**src/rtl/sigmoid_arbiter.sv**
```systemverilog
// sigmoid_arbiter
//   Shares one combinational sigmoid LUT between N_REQ requesters.
//   Round-robin grant, one lookup accepted per cycle, two registered
//   stages, and a response tagged one-hot to the requester that issued it.
//
// Parameters
//   N_REQ   number of requesters (2..16)
//   DATA_W  LUT operand/result width
//
// Ports
//   clk        rising-edge clock
//   rst        synchronous reset, active-high
//   en         1 = grants allowed; 0 = no new grants, in-flight lookups drain
//   req_valid  per-requester lookup request
//   req_data   requester i operand at [i*DATA_W +: DATA_W]
//   req_ready  one-hot grant (combinational)
//   lut_in     registered operand driven to the LUT
//   lut_out    combinational LUT result for lut_in
//   rsp_valid  one-hot, single-cycle response tag
//   rsp_data   registered LUT result
//   busy       a lookup is in stage 1 or stage 2
//   grant_cnt  per-requester 16-bit transfer counters (only with the macro)
//
// Build option
//   SIGMOID_ARB_STATS_EN  adds the grant_cnt port and its counters.

module sigmoid_arbiter #(
  parameter int N_REQ  = 4,
  parameter int DATA_W = 8
) (
  input  logic                      clk,
  input  logic                      rst,
  input  logic                      en,
  input  logic [N_REQ-1:0]          req_valid,
  input  logic [N_REQ*DATA_W-1:0]   req_data,
  output logic [N_REQ-1:0]          req_ready,
  output logic [DATA_W-1:0]         lut_in,
  input  logic [DATA_W-1:0]         lut_out,
  output logic [N_REQ-1:0]          rsp_valid,
  output logic [DATA_W-1:0]         rsp_data,
  output logic                      busy
`ifdef SIGMOID_ARB_STATS_EN
  ,
  output logic [N_REQ*16-1:0]       grant_cnt
`endif
);

  localparam int ID_W = $clog2(N_REQ);

  logic [ID_W-1:0]   ptr;
  logic [ID_W-1:0]   gidx;
  logic [ID_W-1:0]   cand;
  logic              found;
  logic              xfer;
  logic [DATA_W-1:0] sel_data;
  logic [ID_W-1:0]   id1;
  logic              v1;
  int unsigned       idx;

  // Search from ptr upward with wrap at N_REQ; first valid wins.
  always_comb begin
    req_ready = '0;
    gidx      = '0;
    cand      = '0;
    found     = 1'b0;
    idx       = 0;
    if (en && !rst) begin
      for (int unsigned k = 0; k < N_REQ; k++) begin
        idx = 32'(ptr) + k;
        if (idx >= 32'(N_REQ)) idx = idx - 32'(N_REQ);
        cand = ID_W'(idx);
        if (!found && req_valid[cand]) begin
          found           = 1'b1;
          req_ready[cand] = 1'b1;
          gidx            = cand;
        end
      end
    end
  end

  assign xfer = |req_ready;

  always_comb begin
    sel_data = '0;
    for (int unsigned i = 0; i < N_REQ; i++) begin
      if (req_ready[i]) sel_data = req_data[i*DATA_W +: DATA_W];
    end
  end

  always_ff @(posedge clk) begin
    if (rst) begin
      ptr       <= '0;
      lut_in    <= '0;
      id1       <= '0;
      v1        <= 1'b0;
      rsp_valid <= '0;
      rsp_data  <= '0;
    end else begin
      // Stage 1
      v1 <= xfer;
      if (xfer) begin
        lut_in <= sel_data;
        id1    <= gidx;
        ptr    <= (gidx == ID_W'(N_REQ - 1)) ? '0 : gidx + ID_W'(1);
      end
      // Stage 2
      if (v1) begin
        rsp_data  <= lut_out;
        rsp_valid <= N_REQ'(1) << id1;
      end else begin
        rsp_valid <= '0;
      end
    end
  end

  assign busy = v1 | (|rsp_valid);

`ifdef SIGMOID_ARB_STATS_EN
  logic [15:0] cnt [N_REQ];

  always_ff @(posedge clk) begin
    if (rst) begin
      for (int unsigned i = 0; i < N_REQ; i++) cnt[i] <= '0;
    end else if (xfer) begin
      cnt[gidx] <= cnt[gidx] + 16'd1;
    end
  end

  always_comb begin
    grant_cnt = '0;
    for (int unsigned i = 0; i < N_REQ; i++) grant_cnt[i*16 +: 16] = cnt[i];
  end
`endif

endmodule

```
**config.mk**
```make
export PLATFORM = ihp-sg13g2
export DESIGN_NAME = sigmoid_arbiter
export DESIGN_NICKNAME = d
export VERILOG_FILES = /design/src/rtl/sigmoid_arbiter.sv
export SDC_FILE = /design/constraint.sdc
export NUM_CORES = 1
export LEC_CHECK = 0
export BUFFER_PORTS_ARGS = -buffer_cell sg13g2_buf_2
export CORE_AREA = 18 18 123 126
export CTS_BUF_LIST = sg13g2_buf_16
export CTS_CLUSTER_SIZE = 8
export DETAILED_ROUTE_END_ITERATION = 7
export DIE_AREA = 0 0 141 144
export PLACE_DENSITY = 0.5
export SLEW_MARGIN = 0
export SYNTH_ARGS = -nofsm -noshare
export SYNTH_HDL_FRONTEND = slang
export SYNTH_SLANG_ARGS = --single-unit
```
**constraint.sdc**
```tcl
create_clock -name clk -period 2.2 [get_ports clk]
set_input_delay 0.22 -clock clk [delete_from_list [all_inputs] [get_ports clk]]
set_output_delay 0.22 -clock clk [all_outputs]
set_load 0.1 [all_outputs]
```
==> summary.md, run 1 <==
The number of global-route vias before repair was 1692; the setup slack after layout was 0.736 ns. The analysis attributes to net switching a power of 0.000314 W. The logs give 1544 for the total via count in the routed design and 1220 µm² for the register cell area after layout. The post-DP HPWL is 5930 µm, and the fraction of layout cells with a size suffix above 1 is 30.0%. Across the run, the number of max-cap violations was 0.

Once the floorplan was initialized, standard cells occupied 24.3% of the core. The arrival time at the worst endpoint is 1.24 ns. For the number of instances in the synthesized netlist, the log shows 176.

The critical path is of the reg2out type. The worst-case IR drop observed on VDD is 3190 µV. Power spread over the standard cell area amounts to 368 nW/µm². The number of buffers inserted for hold repair after clock tree synthesis came out at 0. Startpoint type of the worst setup path: a register.

In the routed design, unresolved DRC markers number 0. For the final database, setup skew stands at 0.000735 ns. The first detailed-routing pass ran for 4 iterations. In this run, the number of DRC markers left after iteration 0 of detailed routing was 89. The setup slack at placement was 0.797 ns. Worst hold path class: in2reg. A synthesized cell averages 15.3 µm².

Wire length of the first global-routing pass: 10700 µm. The die is 141 µm wide. For the finished layout, the period the worst path requires is 1.46 ns.

The overall overflow remaining after global route was 0. The chip height came out at 144 µm. After detailed routing, the total wire length is 7100 µm. The core region is 11100 µm². The logs give 16.8% for the power share of the combinational group and 5 for the number of buffers inserted during clock tree synthesis. The post-cts repair resize count came out at 0.

The port buffer count works out to 71. For the number of pins with negative max-slew slack in the final report, the log shows 0. Final weighted congestion in routability-driven placement: 0.565. Summing all multi-input logic gate instances after layout gives 1280 µm².

The tools report the number of max-fanout violations in the final report as 0. The summed negative setup slack over all endpoints is 0 ns, and the antenna diode count is 0. The tools report the number of endpoints with negative hold slack in the final report as 0. The tools report the filler cell count as 763. The run finished with clean final reports.

The clock tree synthesis step divided the H-tree into 2 levels. In this run, flip-flops and latches consume 48.4% of the power. The kind of end point of the critical path was an output pin. At the worst endpoint, the required time is 1.98 ns. TritonCTS built the clock tree. Count of nets after finishing: 329. In this run the post-CTS setup repair buffer count came out at 0. The leakage power was 472 nW; the number of distinct standard cells referenced by the synthesized netlist was 30. The routed length per instance was 25.1 µm. The tools report the share of total power in the clock network as 34.8%.

For this design the top-level I/O count stands at 72. The total internal power came out at 0.00105 W. Master cell of the clock root buffer: sg13g2_buf_16. The run gives 28 as the placement row count.

Worst slew margin relative to its limit: 85.6%. CTS saw 25 sinks. The cell area after synthesis is 2690 µm². The fraction of the yosys area taken by sequential cells is 45.5%. Based on the critical path, the design can be clocked at up to 683 MHz.

The tools report the pin count of the biggest net entering global routing as 9. Of the total power, the share spent switching nets is 23.0%. The initial antenna violation count was 0; the post-detailed-route via-to-cell ratio was 5.46. The register bit total from synthesis is 25, and the area overhead of the layout relative to synthesis is 38.5%.

The design received a total of 0 well taps at floorplan. Dividing the final minimum period by the clock period gives 66.5%. The longest clock path from root to sink contains 2 buffers.

The die covers 20300 µm². At the pin with the least slew margin, the transition time is 0.361 ns. Remaining number of nets flagged by the antenna check after routing: 0. The clock latency reported for the late side of the worst-skew pair is 0.13 ns, and the count of yosys warnings during synthesis is 1. Setup repair after global routing left no endpoint under its margin.

The highest net fanout along the worst path came out at 8. Global routing consumed, over all layers together, 4.71% of the routing resources. The run gives 0 as the count of final setup violators. The clock transition at the registers of the reported paths came out at 0.02 ns.
## state kept, by name (all words and copies together) (netlist names)
register / cells
v1: 1
lut_in: 8
rsp_data: 8
rsp_valid: 4
id1: 2
ptr: 2
## path summary, 6_finish.rpt
check,slack [ns],cells after the start,startpoint,to
max,0.74,4,ptr[0],req_ready[0]
min,0.24,2,rst,id1[0]
max reg2reg,0.87,7,ptr[1],lut_in[0]
min reg2reg,0.28,1,id1[1],rsp_valid[0]
## cell type report
cell class                      count  area share (%)
Clock inverter                      3           0.438
Inverter                            8            1.51
Timing Repair Buffer               84            19.8
Sequential cell                    25            32.9
Clock buffer                        5            6.09
Multi-Input combinational cell    133            34.4
Tie cell                           25            4.87
## per-stage QoR
step / utilization [%] / hold WS (ns) / std cells / area (µm²) / power (W)
final: 33.7 / 0.235 / 283 / 3730 / 0.00137
after detailed placement: 31.5 / 0.279 / 275 / 3480 / 0.000898
after floorplan: - / 0.257 / 200 / 2860 / 0.000829
after global placement: 31.5 / 0.276 / 275 / 3480 / 0.000898
after CTS: 33.7 / 0.230 / 283 / 3730 / 0.00138
after global routing: 33.7 / 0.236 / 283 / 3730 / 0.00142
## power groups by stage
stage	Combinational, W	Clock (W)	Sequential, W
detailed placement	0.000230	0	0.000668
global placement	0.000230	0	0.000669
finish	0.000230	0.000477	0.000663
floorplan	0.0000918	0	0.000737
global route	0.000246	0.000506	0.000666
CTS	0.000231	0.000487	0.000664
## synth_stat cells, drive strengths merged
cell type / count / share of area [%]
and4: 8 / 4.3
nand3b: 1 / 0.47
and3: 1 / 0.47
nor2: 12 / 3.8
a221oi: 2 / 1.1
a22oi: 10 / 4.0
and2: 1 / 0.34
a21oi: 15 / 5.3
tiehi: 1 / 0.27
nand4: 8 / 3.2
a21o: 1 / 0.47
nand3: 10 / 3.4
dfrbpq: 25 / 46
nand2b: 16 / 5.4
inv: 8 / 2.1
nor4: 2 / 1.2
buf: 9 / 4.5
nor2b: 5 / 1.7
nand2: 25 / 6.9
nor3: 7 / 2.6
or2: 1 / 0.34
o21ai: 8 / 2.7
## critical path: stages, from the launching register on
cell and delay [ns]:
sg13g2_dfrbpq_1 0.26, sg13g2_nand2b_1 0.14, sg13g2_a221oi_1 0.13, sg13g2_nor3_2 0.28
sg13g2_buf_2 0.30
## kinds of logic (layout without fill, tap and decap cells)
family / after synthesis / in the layout / synth area share (%)
AND/OR/NAND/NOR: 97 / 97 / 34.1
other: 1 / 25 / 0.270
flip-flops: 25 / 25 / 45.5
AO/OA/AOI/OAI: 36 / 36 / 13.5
buffers and inverters: 17 / 100 / 6.54
## cells in the final DEF, fill, tap and decap left out, drive strengths merged
cell type and instances:
a22oi 10, a21oi 15, and2 1, nand2b 16, o21ai 8, inv 11, nand3b 1, nor4 2
a21o 1, nor2 12, nand3 10, a221oi 2, nor3 7, nand4 8, tiehi 25, nand2 25
buf 89, dfrbpq 25, nor2b 5, and3 1, and4 8, or2 1
## routing by layer
layer	up-vias	wire [µm]	GRT usage [%]
Metal1	834	-	-
Metal2	680	3400	10.7
Metal3	30	3560	8.36
Metal4	0	149	0
Metal5	-	0	0
Note: power is estimated with default switching activity, not from simulation.
==> run 2: changes to the inputs <==
==> constraint.sdc (replaced) <==
create_clock -name clk -period 1.39 [get_ports clk]
set_input_delay 0.139 -clock clk [delete_from_list [all_inputs] [get_ports clk]]
set_output_delay 0.139 -clock clk [all_outputs]
set_load 0.1 [all_outputs]
==> summary.md, run 2 (same netlist as run 1, synthesis figures left out) <==
The finished layout holds 285 standard cells, fillers aside. Kind of end point of the critical path: an output pin. On the critical path, the stage with the largest delay is an instance of sg13g2_buf_2. The master cell of the clock root buffer is sg13g2_buf_16.

From bottom edge to top edge, the die measures 144 µm. For the tap cell count, the log shows 0. The leakage power was 474 nW; the post-place instance area was 3550 µm². The clock sink count was 25. The total overflow left after global routing is 0. Measured in cells, the most critical reg-to-reg path has a length of 6. The number of max-fanout violations in the final report was 0; the port buffer count was 71. 72 I/O pins were placed. In the routed design, unresolved DRC markers number 0. The tools report the initial core utilization as 24.3%.

Counting the buffers created by CTS gives 5. Detailed routing placed a total of 3570 µm of wire on Metal3. For the number of pins with negative max-slew slack in the final report, the log shows 0. TritonCTS built the clock tree. The number of hold buffers added after CTS was 0.

The total of max-cap violations is 0, and the first-pass iteration count of the detailed router is 4. The final layout contains routed wiring with a total length of 7000 µm. The placement row count was 28; the die span in x was 141 µm. Setup repair after global routing left no endpoint under its margin.

In this run the deepest clock path goes through 2 buffers. In this run the register-to-register setup slack is 0.16 ns. The count of nets left with antenna violations once routing finished came out at 0. Wire segments on Metal4 add up to 97 µm in the final route. The worst register-to-register path begins at ptr[0].

Walking the worst path, the cells encountered are buf_1 -> nand2b_1 -> a21oi_2 -> nor4_2 -> buf_2. The worst hold path terminates at rsp_data[1]. In the final layout, the registers with the most flip-flops are lut_in (8), rsp_data (8), rsp_valid (4). The slew at the pin closest to its max-slew limit came out at 0.398 ns. The floorplan step defined a die boundary enclosing 20300 µm².

In this run, post-CTS repair resized a total of 0 instances. The core region is 11100 µm². Dividing the detail-routed wire length by the instance count gives 24.6 µm.

After the first detailed-routing iteration, the DRC count stood at 90. The worst hold path passes through 3 cells. In the layout the commonest cells are sg13g2_buf_2 (72), sg13g2_tiehi (25), sg13g2_nand2_1 (24), sg13g2_dfrbpq_1 (24), sg13g2_nand2b_1 (16). The clock transition at the registers of the reported paths came out at 0.02 ns. The worst setup path is of the reg2out kind.

The endpoint identified for the worst register-to-register timing path is lut_in[2]. The startpoint type of the worst setup path is a register. The library cell used most frequently in the layout, excluding fill and tap cells, is sg13g2_buf_2. The highest net fanout along the worst path is 7. The final weighted congestion in routability-driven placement is 0.560, and the clock latency reported for the late side of the worst-skew pair is 0.13 ns.

Buffers added to address setup during post-CTS repair amount to 0. Hold path startpoint: lut_out[1]. After filler insertion, the fill cell instance count of the layout stands at 750.

The H-tree generated during clock tree synthesis spans 2 levels. The worst slew margin relative to its limit is 84.1%. For the worst setup path, the data required time is 1.25 ns.

The pin count of the biggest net entering global routing was 9; the highest attainable clock frequency was 786 MHz. Data on the critical path arrives at its endpoint at 1.13 ns. The count of final setup violators is 0. Detailed routing inserted a total of 1534 vias.

Wire length of the first global-routing pass: 10900 µm. Once detailed placement completed, the half-perimeter wirelength came to 5750 µm. Final critical path time including I/O delays and setup: 1.27 ns. In this run the worst hold path is classified as in2reg. The largest single stage delay on the critical path is 0.27 ns. The highest metal layer carrying signal wires in the routed design is Metal4. In the final layout, the share of cells above drive strength 1 is 31.6%.

Using the TritonRoute via totals, the vias-per-cell ratio works out to 5.38. The number of antenna diodes in the final layout is 0. In the final routing, the length of wire on Metal2 measures 3330 µm. Across the VDD grid, the largest voltage drop is 2510 µV. The initial antenna violation count was 0; the total power divided by cell area was 574 nW/µm².

Including well taps, the total number of placed cells is 277. The final critical path takes up 91.5% of the cycle. The number of global-route vias before repair came out at 1697.

After routing the design area is 3800 µm². The area overhead of the layout relative to synthesis came out at 41.1%. Number of endpoints with negative hold slack in the final report: 0. The count of nets after finishing was 331. The flow ran to the end, and the final reports show no timing, DRC or antenna violations. Across the routed clock network, the largest skew measured is 0.00133 ns. Total routing resource utilization after global routing: 4.79%.
[run 2: changes by cell type in the layout (fill, tap and decap cells not counted), sizes merged]
cell | before | now
buf | 89 | 91
[run 2: how the worst max path moves through the flow]
stage / cells after the start / from / end
after floorplan: 6 / ptr[1] / lut_in[0]
after global placement: 6 / ptr[0] / lut_in[5]
after detailed placement: 6 / ptr[0] / lut_in[6]
after CTS: 5 / ptr[1] / req_ready[3]
after global routing: 5 / ptr[0] / req_ready[0]
final: 5 / ptr[1] / req_ready[3]
[run 2: area by class of cell]
type	count	area, µm²	share of cell area (%)
multi-input combinational	133	1300	34.1
timing repair buffer	86	793	20.9
clock inverter	3	16.3	0.430
clock buffer	5	227	5.98
sequential	25	1230	32.3
tie	25	181	4.78
inverter	8	56.2	1.48
[run 2: routing by layer]
layer | track usage, % | vias up
Metal5 | 0 | -
Metal4 | 0 | 0
Metal3 | 8.53 | 23
Metal2 | 10.8 | 678
Metal1 | - | 833
[run 2: critical path: cells and delay by family, from the launching register on]
family / cells / cell delay, ns
compound gates: 1 / 0.07
simple gates: 2 / 0.31
buf+inv: 2 / 0.39
flops: 1 / 0.21
[run 2: metrics by stage]
stage | utilization (%) | total power, W | worst slack [ns] | hold WS [ns] | setup TNS (ns)
after floorplan | - | 0.00131 | -0.170 | 0.245 | -1.36
after global placement | 32.1 | 0.00143 | 0.145 | 0.276 | 0
after detailed placement | 32.1 | 0.00143 | 0.177 | 0.295 | 0
after CTS | 34.3 | 0.00219 | 0.105 | 0.172 | 0
after global routing | 34.3 | 0.00226 | 0.0253 | 0.181 | 0
final | 34.3 | 0.00218 | 0.118 | 0.179 | 0
[run 2: power by group]
part	internal (W)	total, W	switching [W]
clock network	0.000531	0.000757	0.000226
logic	0.000114	0.000370	0.000257
registers	0.00103	0.00105	0.0000207
==> run 3: changes to the inputs <==
--- a/config.mk
+++ b/config.mk
@@ -7,11 +7,11 @@
 export LEC_CHECK = 0
 export BUFFER_PORTS_ARGS = -buffer_cell sg13g2_buf_2
 export CORE_AREA = 18 18 123 126
-export CTS_BUF_LIST = sg13g2_buf_16
 export CTS_CLUSTER_SIZE = 8
 export DETAILED_ROUTE_END_ITERATION = 7
 export DIE_AREA = 0 0 141 144
 export PLACE_DENSITY = 0.5
+export SETUP_SLACK_MARGIN = 0.3
 export SLEW_MARGIN = 0
 export SYNTH_ARGS = -nofsm -noshare
 export SYNTH_HDL_FRONTEND = slang
==> summary.md, run 3 (same netlist as run 1, synthesis figures left out) <==
The largest registers in the layout are lut_in (8), rsp_data (8), rsp_valid (4). STA classifies the critical path startpoint as a register. In this run the tool buffered the top-level ports with 71 buffer cells. For the number of global-route vias before repair, the log shows 1739. The tightest hold margin is 0.118 ns. The tools report the placement row count as 28.

The largest individual stage delay along the critical path comes from the cell sg13g2_dfrbpq_2. In the detailed route, the total length drawn on Metal4 is 40 µm. The repair_antennas step left the layout with diodes totalling 0. Hold repair after CTS inserted 0 buffers.

Dividing total power by cell area gives a power density of 443 nW/µm². The kind of end point of the critical path was an output pin. Across the placement rows, the number of tap cells is 0. The tools report the number of max-fanout violations in the final report as 0. For the worst setup path, the data arrival time is 1.09 ns. For the total of max-cap violations, the log shows 0.

The floorplan step set the die height to 144 µm. The count of final setup violators was 0. The floorplan step defined a die boundary enclosing 20300 µm².

CTS saw 25 sinks. Filler cell count: 762. The final design instance area without fill is 4010 µm², and the remaining number of nets flagged by the antenna check after routing is 0. Worst endpoint required time: 1.25 ns. The tools report the pin count of the biggest net entering global routing as 9. The library cell used most frequently in the layout, excluding fill and tap cells, is sg13g2_buf_2. The tools report the post-DP HPWL as 5720 µm. In the post-route analysis, the smallest setup slack over all paths is 0.157 ns. Total routing resource utilization after global routing: 4.82%.

For the register cell area after layout, the log shows 1240 µm². The initial utilization of the core area, before any placement, comes to 24.3%. The clock transition at the registers of the reported paths was 0.05 ns; the area of the multi-input gates was 1350 µm². The logs give 0 for the number of endpoints with negative hold slack in the final report and 3730 µm for the Metal2 routed wirelength after detailed routing.

The congestion estimate from routability-driven global placement came to 0.568. In this run the worst path has a maximum fanout of 5. Setup repair after global routing could not meet its margin everywhere. Counting along the longest clock path gives a buffer depth of 2. Routed signal wires occupy layers up through Metal4. The routed layout has 1595 vias.

TritonCTS built the clock tree. The leakage power is 457 nW, and the overall overflow remaining after global route is 0. The worst slew margin relative to its limit is 90.7%. The initial antenna violation count is 0, and the post-detailed-route via-to-cell ratio is 5.18. The tools report the master cell of the clock root buffer as sg13g2_buf_4. The net count of the finished layout is 354. The clock latency reported for the late side of the worst-skew pair came out at 0.19 ns.

At the pin with the least slew margin, the transition time is 0.234 ns. OpenSTA, run right after detailed placement, puts the worst setup slack at 0.238 ns. In the layout the commonest cells are sg13g2_buf_2 (73), sg13g2_buf_1 (26), sg13g2_tiehi (25). The fraction of layout cells with a size suffix above 1 was 37.3%; the post-place instance area was 3580 µm². The count of boundary I/O pins was 72. The critical path goes through buf_8 -> buf_8 -> nand2b_1 -> a21oi_2 -> nor4_2 -> buf_8.

The tools report the highest attainable clock frequency as 811 MHz. For this run, the slowest stage of the critical path takes 0.23 ns. The path class of the tightest hold or removal check is in2reg.

The DRC violation total after the first TritonRoute iteration is 87. The worst IR drop on VDD is 4260 µV. The routed length per instance works out to 24.1 µm. In this run the horizontal extent of the chip is 141 µm. The area growth from synthesis to layout is 49.0%. Wires add up to 7410 µm. Clock tree synthesis inserted a total of 5 buffers. The kind of critical path was reg2out.

The design draws 0.00178 W. The first global-routing pass estimated 10900 µm of wire. The final core utilization is 36.2%, and the number of pins with negative max-slew slack in the final report is 0. The H-tree generated during clock tree synthesis spans 2 levels. In the routed design, unresolved DRC markers number 0. Cell repeated most along the worst path: sg13g2_buf_8. The first detailed-routing pass ran for 4 iterations. The worst-case register-to-register setup slack was 0.16 ns. The clock arrives with 0.00693 ns of skew. The final critical path takes up 88.7% of the cycle. The routed design uses 3640 µm of Metal3 wire. The run finished with clean final reports. The floorplan step defined a core boundary enclosing 11100 µm². The final critical path time including I/O delays and setup works out to 1.23 ns.
run 3: changes by cell type in the layout (fill, tap and decap cells not counted), moves of 5 or more:
| cell | before | now |
|---|---|---|
| sg13g2_dfrbpq_2 | 1 | 6 |
| sg13g2_buf_4 | 0 | 6 |
| sg13g2_buf_16 | 6 | 1 |
| sg13g2_buf_8 | 0 | 8 |
| sg13g2_buf_1 | 13 | 26 |
| sg13g2_dfrbpq_1 | 24 | 19 |
run 3: stage by stage:
stage	instances	setup TNS, ns
3_3_place_gp	277	0
2_1_floorplan	200	-1.35
3_5_place_dp	277	0
5_1_grt	308	0
6_report	308	0
4_1_cts	301	0
run 3: final cells by class:
class                      instances  area share, %
clock buffer                       5           1.81
clock inverter                     3          0.407
inverter                           8           1.45
multi-input combinational        133           33.6
sequential                        25           30.8
tie                               25           4.52
timing repair buffer             109           27.4
run 3: layer usage:
layer	track usage, %	vias to the layer above
Metal1	-	881
Metal2	10.7	694
Metal3	8.74	20
Metal4	0	0
Metal5	0	-
run 3: power by group:
group / switching (W) / internal [W]
Clock: 0.000164 / 0.000140
Combinational: 0.000272 / 0.000155
Sequential: 0.0000193 / 0.00103
run 3: critical path: cells and delay by family, from the launching register on:
| family | cells | cell delay [ns] |
|---|---|---|
| AOI/OAI and AO/OA | 1 | 0.07 |
| DFF | 1 | 0.23 |
| and+or+nand+nor | 2 | 0.28 |
| buffers and inverters | 3 | 0.32 |
run 3: final timing paths:
path,startpoint,endpoint,depth (start not counted)
setup / recovery,ptr[1],req_ready[3],6
hold / removal,lut_out[1],rsp_data[1],3
setup reg to reg,ptr[1],ptr[1],9
hold reg to reg,id1[1],rsp_valid[0],1
run 3: what timing repair did:
| item | 4_1_cts | 5_1_grt |
|---|---|---|
| resized for setup | 16 | 15 |
| pin swaps | 16 | 13 |
| setup buffers | 16 | 7 |
| endpoints found under the setup margin | 14 | 15 |
